## config.mk

```make
export PLATFORM = asap7
export DESIGN_NAME = lzc_scanner
export DESIGN_NICKNAME = d
export VERILOG_FILES = /design/src/rtl/lzc_pkg.sv /design/src/rtl/lzc_chunk_enc.sv /design/src/rtl/lzc_scanner.sv
export SDC_FILE = /design/constraint.sdc
export NUM_CORES = 1
export LEC_CHECK = 0
export ABC_CLOCK_PERIOD_IN_PS = 280
export BUFFER_PORTS_ARGS = -buffer_cell BUFx2_ASAP7_75t_R
export CAP_MARGIN = 20
export CORE_UTILIZATION = 59
export CORNER = TC
export DETAILED_ROUTE_END_ITERATION = 7
export PLACE_DENSITY_LB_ADDON = 0.2
export SLEW_MARGIN = 20
export SYNTH_ARGS = -nofsm -noshare
export SYNTH_HDL_FRONTEND = slang
export SYNTH_HIERARCHICAL = 1
export SYNTH_MINIMUM_KEEP_SIZE = 0
export SYNTH_SLANG_ARGS = --single-unit
```

## constraint.sdc

```tcl
# times in ps, capacitances in fF
create_clock -name clk -period 280 [get_ports clk]
set_input_delay 0 -clock clk [delete_from_list [all_inputs] [get_ports clk]]
set_output_delay 0 -clock clk [all_outputs]
set_load 0.5 [all_outputs]
```

## src/rtl/lzc_pkg.sv

```systemverilog
// Shared types and helpers for the multi-cycle leading/trailing zero/one scanner.
package lzc_pkg;

    typedef enum logic [1:0] {
        LZC_LZ = 2'd0,
        LZC_LO = 2'd1,
        LZC_TZ = 2'd2,
        LZC_TO = 2'd3
    } lzc_mode_t;

    typedef enum logic [1:0] {
        IDLE = 2'd0,
        SCAN = 2'd1,
        DONE = 2'd2
    } lzc_state_t;

    function automatic int lzc_cw(input int width);
        return $clog2(width + 1);
    endfunction

endpackage

```

## src/rtl/lzc_chunk_enc.sv

```systemverilog
// Combinational leading-zero priority encoder for one CHUNK-bit slice.
// The output is meaningful only when data is nonzero.
module lzc_chunk_enc #(
    parameter  int CHUNK = 8,
    localparam int LW    = (CHUNK > 1) ? $clog2(CHUNK) : 1
) (
    input  logic [CHUNK-1:0] data,
    output logic [LW-1:0]    count
);

    // Ascending scan so the highest set bit is the last to assign.
    always_comb begin
        count = '0;
        for (int unsigned i = 0; i < CHUNK; i++) begin
            if (data[i]) begin
                count = LW'(CHUNK - 1 - i);
            end
        end
    end

endmodule

```

## src/rtl/lzc_scanner.sv

```systemverilog
// Multi-cycle LZ/LO/TZ/TO counter: the input word is normalised to a
// leading-zero problem, then scanned one CHUNK slice per cycle from the MSB.
module lzc_scanner
    import lzc_pkg::*;
#(
    parameter  int WIDTH = 32,
    parameter  int CHUNK = 8,
    localparam int CW    = lzc_cw(WIDTH)
) (
    input  logic             clk,
    input  logic             rst_n,
    input  logic             in_valid,
    output logic             in_ready,
    input  logic [WIDTH-1:0] in_data,
    input  logic [1:0]       in_mode,
    output logic             out_valid,
    input  logic             out_ready,
    output logic [CW-1:0]    out_count,
    output logic             out_none
);

    localparam int NCHUNK = WIDTH / CHUNK;
    localparam int IW     = (NCHUNK > 1) ? $clog2(NCHUNK) : 1;
    localparam int LW     = (CHUNK > 1) ? $clog2(CHUNK) : 1;

    lzc_state_t       state, state_next;
    logic [WIDTH-1:0] sreg;
    logic [WIDTH-1:0] pre;
    logic [WIDTH-1:0] norm;
    logic [CW-1:0]    acc;
    logic [IW-1:0]    idx;
    logic             started;
    logic             inv;
    logic             rev;
    logic [CHUNK-1:0] top;
    logic [LW-1:0]    top_lz;
    logic             top_hit;
    logic             last;
    logic             accept;

    // started keeps in_ready low while reset is held, without a path from rst_n.
    assign in_ready  = (state == IDLE) && started;
    assign out_valid = (state == DONE);
    assign accept    = in_valid && in_ready;

    assign top     = sreg[WIDTH-1 -: CHUNK];
    assign top_hit = |top;
    assign last    = (idx == IW'(NCHUNK - 1));

    lzc_chunk_enc #(.CHUNK(CHUNK)) u_enc (
        .data  (top),
        .count (top_lz)
    );

    always_comb begin
        inv = 1'b0;
        rev = 1'b0;
        case (lzc_mode_t'(in_mode))
            LZC_LZ: begin end
            LZC_LO: inv = 1'b1;
            LZC_TZ: rev = 1'b1;
            LZC_TO: begin
                inv = 1'b1;
                rev = 1'b1;
            end
            default: begin end
        endcase
    end

    always_comb begin
        pre  = inv ? ~in_data : in_data;
        norm = pre;
        if (rev) begin
            for (int unsigned i = 0; i < WIDTH; i++) begin
                norm[i] = pre[WIDTH-1-i];
            end
        end
    end

    always_ff @(posedge clk) begin
        if (!rst_n) begin
            state <= IDLE;
        end else begin
            state <= state_next;
        end
    end

    always_comb begin
        state_next = state;
        case (state)
            IDLE:    if (accept) state_next = SCAN;
            SCAN:    if (top_hit || last) state_next = DONE;
            DONE:    if (out_ready) state_next = IDLE;
            default: state_next = IDLE;
        endcase
    end

    always_ff @(posedge clk) begin
        if (!rst_n) begin
            started   <= 1'b0;
            sreg      <= '0;
            acc       <= '0;
            idx       <= '0;
            out_count <= '0;
            out_none  <= 1'b0;
        end else begin
            started <= 1'b1;
            case (state)
                IDLE: begin
                    if (accept) begin
                        sreg <= norm;
                        acc  <= '0;
                        idx  <= '0;
                    end
                end
                SCAN: begin
                    if (top_hit) begin
                        out_count <= acc + CW'(top_lz);
                        out_none  <= 1'b0;
                    end else if (last) begin
                        out_count <= CW'(WIDTH);
                        out_none  <= 1'b1;
                    end else begin
                        acc  <= acc + CW'(CHUNK);
                        sreg <= sreg << CHUNK;
                        idx  <= idx + IW'(1);
                    end
                end
                default: begin end
            endcase
        end
    end

endmodule

```

## asap7_excerpts/config.mk

```make
# Some lines of asap7/config.mk
# The design's config.mk overrides what is set with ?=.
export DONT_USE_CELLS          = *x1p*_ASAP7* *xp*_ASAP7*
export DONT_USE_CELLS          += SDF* ICG*
export IO_PLACER_H             ?= M4
export IO_PLACER_V             ?= M5
export MIN_ROUTING_LAYER       ?= M2
export MIN_CLK_ROUTING_LAYER   ?= M4
export MAX_ROUTING_LAYER       ?= M7
```

## asap7_excerpts/tech.lef

```lef
# Some lines of asap7/lef/asap7_tech_1x_201209.lef
LAYER M2
  TYPE ROUTING ;
  DIRECTION HORIZONTAL ;
  WIDTH 0.018 ;
  PITCH 0.045 0.036 ;
END M2
LAYER M3
  TYPE ROUTING ;
  DIRECTION VERTICAL ;
  PITCH 0.036 ;
  WIDTH 0.018 ;
END M3
LAYER M4
  TYPE ROUTING ;
  DIRECTION HORIZONTAL ;
  PITCH 0.048 ;
  WIDTH 0.024 ;
END M4
LAYER M5
  TYPE ROUTING ;
  DIRECTION VERTICAL ;
  PITCH 0.048 ;
  WIDTH 0.024 ;
END M5
LAYER M6
  TYPE ROUTING ;
  DIRECTION HORIZONTAL ;
  PITCH 0.064 ;
  WIDTH 0.032 ;
END M6
LAYER M7
  TYPE ROUTING ;
  DIRECTION VERTICAL ;
  PITCH 0.064 ;
  WIDTH 0.032 ;
  TYPE ROUTING ;
  DIRECTION VERTICAL ;
END M7
# Some lines of asap7/lef/asap7sc7p5t_28_R_1x_220121a.lef
SITE asap7sc7p5t
  CLASS CORE ;
  SIZE 0.054 BY 0.270 ;
END asap7sc7p5t
```

## asap7_excerpts/setRC.tcl

```tcl
# Some lines of asap7/setRC.tcl
# kohm/um and fF/um, for estimates until the routed wires are extracted.
set_layer_rc -layer M2 -resistance 4.62311E-02 -capacitance 1.84542E-01
set_layer_rc -layer M3 -resistance 3.63251E-02 -capacitance 1.53955E-01
set_layer_rc -layer M4 -resistance 2.03083E-02 -capacitance 1.89434E-01
set_layer_rc -layer M5 -resistance 1.93005E-02 -capacitance 1.71593E-01
set_layer_rc -layer M6 -resistance 1.18619E-02 -capacitance 1.76146E-01
set_layer_rc -layer M7 -resistance 1.25311E-02 -capacitance 1.47030E-01
set_wire_rc -signal -resistance 3.23151E-02 -capacitance 1.73323E-01
set_wire_rc -clock -resistance 5.13971E-02 -capacitance 1.44549E-01
```

## asap7_excerpts/cells.lib

```liberty
/* Excerpt of the cell library that the flow read, with its values unchanged. It holds, for a
   selection of cell families, the type with the most instances after synthesis of the first run.
   Some cells of the worst setup path after layout of the first run are included. Some of that
   path's arcs have their delay table, in full. The other tables are samples, cut to their first
   index points. All files have the units and conditions of the first. Everything else is left out.
   */
/* asap7/lib/NLDM/asap7sc7p5t_AO_RVT_TT_nldm_211120.lib.gz */
library (asap7sc7p5t_AO_RVT_TT_nldm_211120) {
  delay_model : table_lookup;
  capacitive_load_unit (1,ff);
  leakage_power_unit : "1pW";
  time_unit : "1ps";
  voltage_unit : "1V";
  nom_temperature : 25;
  nom_voltage : 0.7;
  operating_conditions (PVT_0P7V_25C) {
    process : 1;
    temperature : 25;
    voltage : 0.7;
  }
  lu_table_template (delay_template_7x7_x1) {
    variable_1 : input_net_transition;
    variable_2 : total_output_net_capacitance;
  }
  cell (AO21x1_ASAP7_75t_R) {
    area : 0.08748;
    leakage_power () {
      value : 121.333;
    }
    pin (Y) {
      direction : output;
      function : "(A1 * A2) + (B)";
      max_capacitance : 46.08;
    }
    pin (A1) {
      direction : input;
      capacitance : 0.556025;
      rise_capacitance : 0.556025;
      fall_capacitance : 0.547479;
    }
    pin (A2) {
      direction : input;
      capacitance : 0.57002;
      rise_capacitance : 0.57002;
      fall_capacitance : 0.56961;
    }
    pin (B) {
      direction : input;
      capacitance : 0.570737;
      rise_capacitance : 0.56451;
      fall_capacitance : 0.570737;
    }
  }
  cell (AO21x2_ASAP7_75t_R) {
    area : 0.10206;
    pin (Y) {
      direction : output;
      function : "(A1 * A2) + (B)";
      max_capacitance : 92.16;
      timing () {
        related_pin : "A1";
        timing_sense : positive_unate;
        timing_type : combinational;
        cell_rise (delay_template_7x7_x1) {
          index_1 ("5, 10, 20, 40, 80, 160, 320");
          index_2 ("1.44, 2.88, 5.76, 11.52, 23.04, 46.08, 92.16");
          values ( \
            "20.2842, 23.944, 30.2981, 42.0542, 64.9992, 110.649, 201.796", \
            "21.4301, 25.0835, 31.4383, 43.1955, 66.1498, 111.801, 202.944", \
            "23.6579, 27.293, 33.6409, 45.3794, 68.3283, 113.982, 205.129", \
            "27.4792, 31.2099, 37.6147, 49.3877, 72.2717, 117.929, 209.096", \
            "33.1814, 36.9999, 43.4641, 55.2913, 78.4088, 124.023, 215.215", \
            "40.9707, 44.9927, 51.6106, 63.5778, 86.662, 132.432, 223.689", \
            "50.8409, 55.296, 62.2711, 74.4347, 97.5459, 143.323, 234.713" \
          );
        }
      }
    }
    pin (A1) {
      direction : input;
      capacitance : 0.556339;
      rise_capacitance : 0.556339;
      fall_capacitance : 0.548766;
    }
    pin (A2) {
      direction : input;
      capacitance : 0.5718;
      rise_capacitance : 0.5718;
      fall_capacitance : 0.571398;
    }
    pin (B) {
      direction : input;
      capacitance : 0.572446;
      rise_capacitance : 0.565206;
      fall_capacitance : 0.572446;
    }
  }
}
/* asap7/lib/NLDM/asap7sc7p5t_SEQ_RVT_TT_nldm_220123.lib */
library (asap7sc7p5t_SEQ_RVT_TT_nldm_220123) {
  power_lut_template (passive_power_template_7x1) {
    variable_1 : input_transition_time;
  }
  cell (DFFHQNx1_ASAP7_75t_R) {
    area : 0.2916;
    leakage_power () {
      value : 229.737;
    }
    pin (QN) {
      direction : output;
      function : "IQN";
      max_capacitance : 46.08;
    }
    pin (CLK) {
      direction : input;
      capacitance : 0.474736;
      rise_capacitance : 0.474467;
      fall_capacitance : 0.474736;
      internal_power () {
        when : "(!D * !QN)";
        fall_power (passive_power_template_7x1) {
          index_1 ("5, 10, 20");
          values ( \
            "0.573837, 0.570405, 0.564506" \
          );
        }
      }
    }
    pin (D) {
      direction : input;
      capacitance : 0.558822;
      rise_capacitance : 0.558822;
      fall_capacitance : 0.555706;
    }
    ff (IQN,IQNN) {
      clocked_on : "CLK";
      next_state : "!D";
    }
  }
}
/* asap7/lib/NLDM/asap7sc7p5t_SIMPLE_RVT_TT_nldm_211120.lib.gz */
library (asap7sc7p5t_SIMPLE_RVT_TT_nldm_211120) {
  lu_table_template (delay_template_7x7_x1) {
    variable_1 : input_net_transition;
    variable_2 : total_output_net_capacitance;
  }
  cell (AND2x2_ASAP7_75t_R) {
    area : 0.08748;
    leakage_power () {
      value : 149.786;
    }
    pin (Y) {
      direction : output;
      function : "(A * B)";
      max_capacitance : 92.16;
    }
    pin (A) {
      direction : input;
      capacitance : 0.483326;
      rise_capacitance : 0.483326;
      fall_capacitance : 0.470103;
    }
    pin (B) {
      direction : input;
      capacitance : 0.526322;
      rise_capacitance : 0.526025;
      fall_capacitance : 0.526322;
    }
  }
  cell (AND5x2_ASAP7_75t_R) {
    area : 0.2916;
    pin (Y) {
      direction : output;
      function : "(A * B * C * D * E)";
      max_capacitance : 368.64;
      timing () {
        related_pin : "D";
        timing_sense : positive_unate;
        timing_type : combinational;
        cell_rise (delay_template_7x7_x1) {
          index_1 ("5, 10, 20, 40, 80, 160, 320");
          index_2 ("5.76, 11.52, 23.04, 46.08, 92.16, 184.32, 368.64");
          values ( \
            "49.2721, 62.3555, 86.14, 132.03, 223.256, 405.549, 769.932", \
            "50.6066, 63.732, 87.4916, 133.373, 224.606, 406.901, 771.284", \
            "52.8136, 65.9323, 89.7015, 135.605, 226.823, 409.111, 773.496", \
            "56.3704, 69.4962, 93.258, 139.163, 230.382, 412.673, 777.057", \
            "61.7423, 75.1035, 98.9918, 144.916, 236.151, 418.451, 782.827", \
            "69.3253, 82.8388, 106.963, 153.177, 244.538, 426.771, 791.127", \
            "78.6216, 92.6642, 116.874, 163.169, 254.756, 437.448, 801.614" \
          );
        }
      }
    }
    pin (A) {
      direction : input;
      capacitance : 0.997415;
      rise_capacitance : 0.99156;
      fall_capacitance : 0.997415;
    }
    pin (B) {
      direction : input;
      capacitance : 0.948971;
      rise_capacitance : 0.948971;
      fall_capacitance : 0.914831;
    }
    pin (C) {
      direction : input;
      capacitance : 0.977818;
      rise_capacitance : 0.977818;
      fall_capacitance : 0.94302;
    }
    pin (D) {
      direction : input;
      capacitance : 0.947618;
      rise_capacitance : 0.947618;
      fall_capacitance : 0.90668;
    }
    pin (E) {
      direction : input;
      capacitance : 0.934934;
      rise_capacitance : 0.934934;
      fall_capacitance : 0.895598;
    }
  }
  cell (OR2x2_ASAP7_75t_R) {
    area : 0.08748;
    pin (Y) {
      direction : output;
      function : "(A) + (B)";
      max_capacitance : 92.16;
      timing () {
        related_pin : "B";
        timing_sense : positive_unate;
        timing_type : combinational;
        cell_rise (delay_template_7x7_x1) {
          index_1 ("5, 10, 20, 40, 80, 160, 320");
          index_2 ("1.44, 2.88, 5.76, 11.52, 23.04, 46.08, 92.16");
          values ( \
            "17.883, 21.28, 27.3658, 38.9761, 61.8587, 107.498, 198.67", \
            "19.582, 23.0386, 29.118, 40.7352, 63.635, 109.222, 200.397", \
            "22.9323, 26.2979, 32.3602, 43.7692, 66.8108, 112.457, 203.633", \
            "28.5069, 31.9444, 38.0688, 49.646, 72.5021, 118.16, 209.345", \
            "36.1369, 39.7059, 45.89, 57.5065, 80.3852, 126.075, 217.271", \
            "46.4171, 50.254, 56.6471, 68.2843, 91.2092, 137.075, 228.201", \
            "60.1183, 64.5641, 71.2658, 83.1138, 105.81, 151.416, 242.608" \
          );
        }
      }
    }
    pin (A) {
      direction : input;
      capacitance : 0.506717;
      rise_capacitance : 0.495458;
      fall_capacitance : 0.506717;
    }
    pin (B) {
      direction : input;
      capacitance : 0.520764;
      rise_capacitance : 0.520764;
      fall_capacitance : 0.519559;
    }
  }
}
```

# Cells and area after synthesis of the first run, for the excerpt's cell types
[synth_cell_usage]
columns = ["lib_cell", "n", "area_um2"]
rows = [
  ["AO21x1", 59, 5.161],
  ["DFFHQNx1", 47, 13.705],
  ["AND2x2", 36, 3.149],
  ["AO21x2", 8, 0.816],
  ["OR2x2", 4, 0.350],
  ["AND5x2", 1, 0.292],
  ["other types (22)", 238, 23.036],
  ["all cells", 393, 46.510],
]

# Cell delays on the worst setup path of the routed design of the first run
# Loads are pin plus wire capacitance. Wire resistance can move a delay away from a plain table lookup.
[layout_path_start]
kind = "flip-flop to flip-flop"
launch_clock_arrival_ps = 54.9
[layout_path_arcs]
columns = ["lib_cell", "pins", "edge_in_out", "wire_delay_in_ps", "input_transition_ps", "fanout", "load_fF", "arc_delay_ps", "t_out_ps"]
rows = [
  ["DFFHQNx1", "CLK to QN", "rise to rise", 0.0, 39.3, 2, 1.31, 61.1, 116.0],
  ["AND4x1", "D to Y", "rise to rise", 0.1, 23.4, 2, 2.46, 41.5, 157.5],
  ["AND5x2", "D to Y", "rise to rise", 0.4, 30.2, 4, 5.10, 52.8, 210.7],
  ["OR2x2", "B to Y", "rise to rise", 0.8, 33.2, 13, 9.69, 43.6, 255.1],
  ["BUFx3", "A to Y", "rise to rise", 0.9, 48.5, 8, 5.51, 33.1, 289.1],
  ["AO21x2", "A1 to Y", "rise to rise", 0.9, 22.1, 1, 0.73, 22.2, 312.2],
]
[layout_path_end]
arrival_ps = 312.3
required_ps = 322.8
slack_ps = 10.5

==> results of run 1 <==
## stage by stage
step           utilization (%)  std cells  cell area, um2  hold WS, ps  total power (W)
6_report                  67.4        497            51.2         4.64         0.000491
4_1_cts                   67.4        497            51.2         3.22         0.000492
3_5_place_dp              66.4        487            50.5         47.7         0.000416
2_1_floorplan                -        393            46.5        -10.6         0.000395
3_3_place_gp              66.4        487            50.5         47.5         0.000414
5_1_grt                   67.4        497            51.2         1.31         0.000506
## area by class of cell
cell class | instances | area [um2]
clock buffer | 6 | 0.437
inverter | 36 | 1.57
sequential | 47 | 13.7
multi-input combinational | 282 | 28.8
timing repair buffer | 61 | 4.80
clock inverter | 1 | 0.0729
tap | 64 | 1.87
fill | 456 | 24.8
## worst max path at each step
stage          slack [ps]  depth (start not counted)                   end                  start
4_1_cts                13                          5  sreg[0]$_SDFFE_PN0P_  sreg[26]$_SDFFE_PN0P_
3_3_place_gp           22                          5  sreg[5]$_SDFFE_PN0P_  sreg[26]$_SDFFE_PN0P_
2_1_floorplan          27                          7  sreg[6]$_SDFFE_PN0P_  state[0]$_SDFFE_PN0P_
6_report               10                          5  sreg[0]$_SDFFE_PN0P_  sreg[26]$_SDFFE_PN0P_
3_5_place_dp           18                          5  sreg[0]$_SDFFE_PN0P_  sreg[26]$_SDFFE_PN0P_
5_1_grt                 5                          5  sreg[6]$_SDFFE_PN0P_  sreg[26]$_SDFFE_PN0P_
## critical path, delay by kind of cell, from the launching register on
family	cells	cell delay (ps)
DFF	1	61
buffers and inverters	1	33
and+or+nand+nor	3	138
AOI/OAI and AO/OA	1	22
## flip-flops by register name, indices dropped and copies added (netlist names)
register and flops:
out_count 6, acc 3, idx 2, out_none 1, started 1, sreg 32
state 2
## metal layers
metal / up-vias / global-route usage [%]
M5: 0 / 2.22
M3: 142 / 17.6
M6: 0 / 0
M4: 18 / 2.64
M2: 1701 / 16.5
M7: - / 0
M1: 1389 / -
## power by group
group | switching, W | internal (W) | total [W] | leakage [nW]
Sequential | 0.0000107 | 0.000222 | 0.000233 | 10.5
Clock | 0.0000606 | 0.0000233 | 0.0000839 | 0.486
Combinational | 0.0000762 | 0.0000983 | 0.000175 | 33.7
Total | 0.000148 | 0.000343 | 0.000491 | 44.7
## placed cells by master (no fill, tap or decap), drive strengths merged, types with 2 or more instances in the layout
cell type | netlist | layout
AND2 | 36 | 36
OR3 | 2 | 2
AO21 | 67 | 67
AOI211 | 2 | 2
AND3 | 37 | 37
XOR2 | 32 | 32
OA21 | 27 | 27
DFFHQN | 47 | 47
OA211 | 17 | 17
NAND2 | 22 | 22
OR4 | 2 | 2
OR2 | 4 | 4
AND4 | 5 | 5
INV | 36 | 37
NOR2 | 24 | 24
BUF | 28 | 67
OAI21 | 2 | 2
## cells by family (layout without fill, tap and decap cells)
| kind of cell | Yosys count | after routing | share of synthesized area (%) |
|---|---|---|---|
| AOI/OAI and AO/OA | 116 | 116 | 24.6 |
| xor gates and xnor gates | 32 | 32 | 11.0 |
| buffers and inverters | 64 | 104 | 8.62 |
| DFF | 47 | 47 | 29.5 |
| and+or+nand+nor | 134 | 134 | 26.2 |
==> impl_metrics.csv, run 1 <==
group,metric,value,unit
grt,overflow,0,
setup_path,r2r-end,"sreg[0]$_SDFFE_PN0P_",
die,initial_core_util,61.2,%
setup_path,cp_slowest_cell,"DFFHQNx1",
die,die_y,10.9,um
final_layout,antenna_cells,0,
drt,drt_iter0_drc,111,
sta,slew_violations,0,
sta,fin_tns_setup,0,ps
setup_path,worst_setup_path_end_kind,"register",
synth,yosysTopAreaCell,"DFFHQNx1",
placement,io_buffers,46,
cts,cts_buffers,5,
grt,grt_pass1_vias,3149,
hold_path,min-delay-start,"in_valid",
final_layout,area_growth_syn_to_layout,10.2,%
pwr,powerDensity,9580,nW/um2
sta,rsz0062_at_grt,"no",
cts,path_clk_slew,40,ps
synth,synth_area,46.5,um2
pwr,max-vdd-ir-drop,0.00246,V
cts,ctsResizeCount,0,
synth,synth_ff_type,"DFFHQNx1",
setup_path,ff2ff_path_depth,5,
die,core,76.0,um2
drt,wl,766,um
cts,cts_tree,"built",
drt,detailedRoute.firstPassIterationCount,2,
placement,hpwl,596,um
placement,dp_slack,17.7,ps
grt,grt_pass1_wl,1.30,mm
die,die_area,118,um2
drt,ant_nets,0,
setup_path,path_class,"reg -> reg",
drt,wl_m2,283,um
cts,clk_latency,56,ps
synth,yosysSeqAreaShare,29.5,%
sta,final_hold_viol_count,0,
cts,cts-root-buf,"BUFx2",
synth,synth-warning-count,33,
hold_path,hold_path_end,"idx[1]$_SDFFE_PN0P_",
sta,min_period,270,ps
sta,finalCritPeriodShare,96.3,%
pwr,p_leak,44.7,nW
synth,synthesis.nets,431,
sta,fmax,3.71,GHz
drt,vias_per_cell,6.54,
sta,setup_violations,0,
drt,vias,3250,
setup_path,worst_path_largest_cell_delay,61,ps
cts,cts-htree-levels,2,
setup_path,r2r_setup_slack,10,ps
synth,synth.most_common_cell,"AO21x1",
cts,cts_hold_buffers,3,
synth,synth_top_area_share,29.5,%
drt,dr_wl_m4,64,um
die,die_x,10.9,um
setup_path,path_cells,"AND4x1 > AND5x2 > OR2x2 > BUFx3 > AO21x2",
synth,avgSynthCellArea,0.118,um2
synth,yosys-top-cells-count,"AO21x1 (59), DFFHQNx1 (47), AND2x2 (36), AND3x1 (36), INVx1 (36)",
cts,cts_sinks,47,
setup_path,arrival,312,ps
setup_path,cp-start-kind,"register",
final_layout,layout-drive-gt1-share,45.7,%
setup_path,path_max_fanout,13,
sta,worstMarginPinSlew,171,ps
sta,fin_ws,10.5,ps
die,pin_count,47,
drt,dr_wl_m3,396,um
synth,synth_seq_cells,47,
grt,grt_max_degree,54,
drt,wl_per_cell,1.54,um
die,rows,32,
synth,syn_inst,393,
synth,synthArstFlopShare,0,%
setup_path,required,323,ps
drt,drc_errors,0,
synth,synth.distinct_cells,28,
sta,finClkSkew,6.88,ps
hold_path,hold_depth,4,
cts,cts_setup_buffers,0,
final_layout,nNetsFinal,471,
run_status,status,"completed",
placement,place.gp.congestion,0.536,
grt,track_usage,8.08,%
cts,cts.path.max_buffers,2,
setup_path,r2r_start,"sreg[26]$_SDFFE_PN0P_",
hold_path,hold_class,"in -> reg",
job,drv_cap,0,
sta,slew_headroom,46.7,%
synth,synth_area_leaders,"DFFHQNx1 (29%), AO21x1 (11%), XOR2x2 (11%), AND2x2 (6.8%), AND3x1 (6.8%)",
drt,top_layer,"M5",
No activity file was read; power rests on OpenSTA's default activity.
==> run 2: changes to the inputs <==
--- a/config.mk
+++ b/config.mk
@@ -8,6 +8,7 @@
 export ABC_CLOCK_PERIOD_IN_PS = 280
 export BUFFER_PORTS_ARGS = -buffer_cell BUFx2_ASAP7_75t_R
 export CAP_MARGIN = 20
+export CORE_ASPECT_RATIO = 0.7
 export CORE_UTILIZATION = 59
 export CORNER = TC
 export DETAILED_ROUTE_END_ITERATION = 7
==> run 2 against run 1 <==
The run now ends with negative hold slack unresolved. Hold slack worse by 6.5 ps. Largest power group unchanged. Fmax fell by 3.1%. Final cell count decreased by 1.6%. Via count up 1.4%. Sequential share of layout area hardly changed. Core utilization down 1.1 points. Routed wire length increased by 8.4%. Global-route usage rose by 0.91 points. Cell area decreased by 0.14%. Non-clock buffer count rose by 1.
==> impl_metrics.csv, run 2 (synthesis results as in run 1) <==
group,metric,value,unit
setup_path,required,324,ps
drt,vias,3296,
die,die_area,119,um2
pwr,powerDensity,9780,nW/um2
setup_path,path_class,"reg -> reg",
sta,fmax,3.59,GHz
setup_path,path_max_fanout,34,
grt,grt_pass1_wl,1.41,mm
placement,place.gp.congestion,0.552,
drt,detailedRoute.firstPassIterationCount,3,
final_layout,num-fill-cells,416,
cts,clk_latency,58,ps
die,die_x,12.6,um
sta,fin_tns_setup,0,ps
sta,final_hold_viol_count,1,
final_layout,largestRegisters,"sreg (32), out_count (6), acc (3)",
run_status,status,"complete, but fails checks",
placement,hpwl,642,um
sta,finalCritPeriodShare,99.4,%
cts,cts_tree,"built",
setup_path,arrival,322,ps
sta,rsz0062_at_grt,"no",
placement,placedInstanceArea,50.4,um2
placement,io_buffers,46,
sta,finClkSkew,6.03,ps
grt,grt_max_degree,54,
die,initial_core_util,60.3,%
final_layout,layout_commonest_cell,"AO21x1",
die,core,77.2,um2
setup_path,path_cells,"AND4x1 > AND5x2 > NOR2x2 > BUFx6f > OAI21x1 > AND3x2",
cts,cts_sinks,47,
pwr,p_leak,45.3,nW
setup_path,worst_path_largest_cell_delay,63,ps
final_layout,register_area,13.7,um2
die,pin_count,47,
hold_path,hold_class,"in -> reg",
placement,dp_slack,17.2,ps
drt,vias_per_cell,6.74,
cts,cts-htree-levels,2,
setup_path,crit_buf_inv,1,
final_layout,area_growth_syn_to_layout,10.0,%
cts,cts-root-buf,"BUFx2",
setup_path,worst_setup_path_end_kind,"register",
die,die_y,9.43,um
die,rows,27,
setup_path,cp_slowest_cell,"DFFHQNx1",
pwr,max-vdd-ir-drop,0.00480,V
final_layout,antenna_cells,0,
drt,drc_errors,0,
drt,wl,830,um
final_layout,nNetsFinal,472,
grt,grt_pass1_vias,3106,
sta,worstMarginPinSlew,194,ps
grt,track_usage,8.99,%
cts,path_clk_slew,43,ps
sta,setup_violations,0,
cts,ctsResizeCount,0,
sta,min_period,278,ps
sta,holdWs,-1.88,ps
setup_path,path_delay_family,"simple AND/OR/NAND/NOR gates",
final_layout,largest_register_ffs,32,
drt,drt_iter0_drc,98,
sta,fin_ws,1.74,ps
run_status,violations,"negative hold slack",
final_layout,layout-drive-gt1-share,46.0,%
final_layout,final_cell_area,51.2,um2
cts,cts.path.max_buffers,2,
final_layout,regMostFlops,"sreg",
grt,overflow,0,
drt,wl_per_cell,1.70,um
final_layout,multi_input_area,28.8,um2
job,drv_cap,0,
cts,cts_setup_buffers,0,
cts,cts_buffers,5,
sta,slew_violations,0,
final_layout,final_cell_mix,"AO21x1 (59), BUFx2 (55), DFFHQNx1 (47)",
setup_path,cp-start-kind,"register",
sta,slew_headroom,39.5,%
drt,ant_nets,0,
==> run 2: cell count changes in the layout (fill, tap and decap cells not counted) <==
cell | before | now
INVx3 | 1 | 2
BUFx6f | 3 | 4
==> run 2: routing by layer <==
metal / vias up / GRT usage [%] / routed length (um)
M3: 149 / 15.6 / 356
M1: 1392 / - / -
M4: 26 / 3.04 / 71
M2: 1729 / 22.7 / 376
M6: 0 / 0 / 0
M7: - / 0 / 0
M5: 0 / 2.64 / 24
==> run 2: power by group <==
| part | internal (W) | switching (W) | leakage, nW |
|---|---|---|---|
| sequential | 0.000222 | 0.0000108 | 10.5 |
| combinational | 0.0000984 | 0.0000791 | 34.2 |
| clock | 0.0000247 | 0.0000657 | 0.563 |
| total | 0.000345 | 0.000156 | 45.3 |
==> run 2: area by class of cell <==
type	count	area share (%)
Multi-Input combinational cell	282	56.3
Sequential cell	47	26.8
Timing Repair Buffer	62	9.66
Inverter	36	3.08
Tap cell	54	3.08
Clock buffer	6	0.855
Clock inverter	2	0.285
==> run 2: through the flow <==
| step | hold slack [ps] | power [W] | instances | utilization, % |
|---|---|---|---|---|
| after global placement | 46.9 | 0.000417 | 478 | 65.3 |
| final | -1.88 | 0.000501 | 489 | 66.3 |
| after detailed placement | 46.9 | 0.000418 | 478 | 65.3 |
| after floorplan | -10.6 | 0.000395 | 393 | - |
| after CTS | 1.44 | 0.000502 | 489 | 66.3 |
| after global routing | 1.26 | 0.000517 | 489 | 66.3 |
==> run 2: worst paths after layout <==
kind                               from                     to  slack (ps)  depth (start not counted)
setup / recovery  sreg[30]$_SDFFE_PN0P_    idx[1]$_SDFFE_PN0P_           2                          6
hold / removal                    rst_n        started$_DFF_P_          -2                          2
setup reg to reg  sreg[30]$_SDFFE_PN0P_    idx[1]$_SDFFE_PN0P_           2                          6
hold reg to reg   out_none$_SDFFE_PN0P_  out_none$_SDFFE_PN0P_          58                          1
==> run 2: timing repair <==
| item | CTS | global route |
|---|---|---|
| endpoints found under the setup margin | 0 | 0 |
| hold buffers | 3 | 0 |
| hold endpoints to repair | 2 | 0 |
==> run 3: changes to the inputs <==
--- a/config.mk
+++ b/config.mk
@@ -9,7 +9,7 @@
 export BUFFER_PORTS_ARGS = -buffer_cell BUFx2_ASAP7_75t_R
 export CAP_MARGIN = 20
 export CORE_ASPECT_RATIO = 0.7
-export CORE_UTILIZATION = 59
+export CORE_UTILIZATION = 25
 export CORNER = TC
 export DETAILED_ROUTE_END_ITERATION = 7
 export PLACE_DENSITY_LB_ADDON = 0.2
==> run 3 against run 2 <==
The run now ends clean. Final cell count rose by 5.3%. Clock skew decreased by 0.89 ps. Die area increased by 110%. Routed wire length grew 16%. Sequential cell count did not move. Cell area up 2.0%. Sequential power hardly changed. Global-route usage fell by 4.2 points. Largest power group unchanged. Sequential share of layout area fell by 0.52 points. Via count unchanged. Largest cell class unchanged.
==> impl_metrics.csv, run 3 (synthesis results as in run 1) <==
group,metric,value,unit
hold_path,min-delay-start,"in_valid",
final_layout,nNetsFinal,471,
pwr,power.total,0.000527,W
setup_path,path_class,"reg -> reg",
final_layout,regMostFlops,"sreg",
sta,worstMarginPinSlew,151,ps
job,drv_cap,0,
final_layout,antenna_cells,0,
die,die_area,245,um2
final_layout,post-route-util,29.0,%
die,die_y,13.4,um
die,core,180,um2
run_status,status,"completed",
die,initial_core_util,25.8,%
pwr,powerDensity,10100,nW/um2
grt,grt_pass1_wl,1.53,mm
final_layout,final_cell_area,52.2,um2
final_layout,layout-drive-gt1-share,45.7,%
grt,track_usage,4.82,%
sta,final_hold_viol_count,0,
sta,rsz0062_at_grt,"no",
die,pin_count,47,
cts,cts_buffers,5,
drt,vias_per_cell,6.40,
cts,cts-htree-levels,2,
die,die_x,18.3,um
cts,cts_setup_buffers,0,
drt,vias,3296,
final_layout,layout_commonest_cell,"AO21x1",
sta,fmax,3.77,GHz
setup_path,ff2ff_path_depth,5,
die,rows,41,
setup_path,r2r_setup_slack,15,ps
pwr,p_leak,45.5,nW
final_layout,register_area,13.7,um2
sta,slew_headroom,52.8,%
sta,min_period,265,ps
setup_path,path_max_fanout,16,
grt,grt_max_degree,49,
final_layout,area_growth_syn_to_layout,12.2,%
cts,cts_tree,"built",
placement,placedInstanceArea,51.2,um2
pwr,max-vdd-ir-drop,0.00322,V
setup_path,worst_setup_path_end_kind,"register",
drt,wl,965,um
cts,cts-root-buf,"BUFx4",
sta,finClkSkew,5.14,ps
setup_path,arrival,313,ps
final_layout,multi_input_area,28.8,um2
drt,detailedRoute.firstPassIterationCount,3,
cts,ctsResizeCount,0,
drt,drt_iter0_drc,45,
drt,drc_errors,0,
grt,grt_pass1_vias,3042,
sta,finalCritPeriodShare,94.7,%
final_layout,largestRegisters,"sreg (32), out_count (6), acc (3)",
setup_path,r2r-end,"sreg[6]$_SDFFE_PN0P_",
sta,setup_violations,0,
cts,path_clk_slew,29,ps
final_layout,largest_register_ffs,32,
sta,fin_tns_setup,0,ps
cts,cts_sinks,47,
cts,clk_latency,59,ps
hold_path,hold_class,"in -> reg",
setup_path,required,328,ps
setup_path,cp-start-kind,"register",
placement,hpwl,734,um
drt,ant_nets,0,
placement,io_buffers,46,
drt,wl_per_cell,1.87,um
hold_path,hold_depth,4,
sta,slew_violations,0,
grt,overflow,0,
final_layout,final_cell_mix,"AO21x1 (59), BUFx2 (49), DFFHQNx1 (47)",
final_layout,num-fill-cells,844,
placement,place.gp.congestion,0.558,
setup_path,r2r_start,"sreg[25]$_SDFFE_PN0P_",
hold_path,hold_path_end,"idx[1]$_SDFFE_PN0P_",
cts,cts.path.max_buffers,2,
-- run 3: cell count changes in the layout (fill, tap and decap cells not counted), moves of 2 or more --
cell,before,now
BUFx2,55,49
BUFx4,0,5
BUFx10,0,2
INVx3,2,0
-- run 3: power breakdown --
part / internal, W / switching, W / leakage [nW]
logic: 0.0000981 / 0.0000804 / 34.0
registers: 0.000222 / 0.0000105 / 10.5
clock network: 0.0000498 / 0.0000660 / 1.03
total: 0.000370 / 0.000157 / 45.5
-- run 3: stage by stage --
step,std cells,hold slack [ps],worst slack (ps)
finish,515,3.95,14.8
global route,515,1.50,2.57
CTS,515,3.44,12.6
detailed placement,505,46.4,12.6
global placement,505,46.1,14.9
floorplan,393,-10.6,27.4
-- run 3: how the worst max path moves through the flow --
stage	slack [ps]	from	endpoint	depth (start not counted)
finish	15	sreg[25]$_SDFFE_PN0P_	sreg[6]$_SDFFE_PN0P_	5
global route	3	sreg[31]$_SDFFE_PN0P_	sreg[26]$_SDFFE_PN0P_	5
CTS	13	sreg[31]$_SDFFE_PN0P_	sreg[26]$_SDFFE_PN0P_	5
detailed placement	13	sreg[24]$_SDFFE_PN0P_	sreg[27]$_SDFFE_PN0P_	5
global placement	15	sreg[25]$_SDFFE_PN0P_	sreg[27]$_SDFFE_PN0P_	5
floorplan	27	state[0]$_SDFFE_PN0P_	sreg[6]$_SDFFE_PN0P_	7
-- run 3: what timing repair did --
| item | CTS | global route |
|---|---|---|
| hold buffers | 3 | 0 |
| setup endpoints to repair | 0 | 0 |
| hold endpoints to repair | 7 | 0 |
-- run 3: worst max-delay path: stages (launching register included) --
cell	delay (ps)
DFFHQNx1	57
AND4x1	41
AND5x2	52
OR2x2	48
BUFx3	33
AO21x2	21
-- run 3: per-layer routing --
layer / vias up / routed length (um) / GRT usage (%)
M1: 1389 / - / -
M2: 1786 / 499 / 13.0
M3: 99 / 389 / 7.88
M4: 22 / 53 / 1.67
M5: 0 / 22 / 1.14
M6: 0 / 0 / 0
M7: - / 0 / 0
-- run 3: final cells by class --
type	instances	area share, %
multi-input combinational	282	55.2
tap	82	4.58
clock inverter	1	0.196
clock buffer	6	1.37
timing repair buffer	61	9.41
sequential	47	26.3
inverter	36	3.02
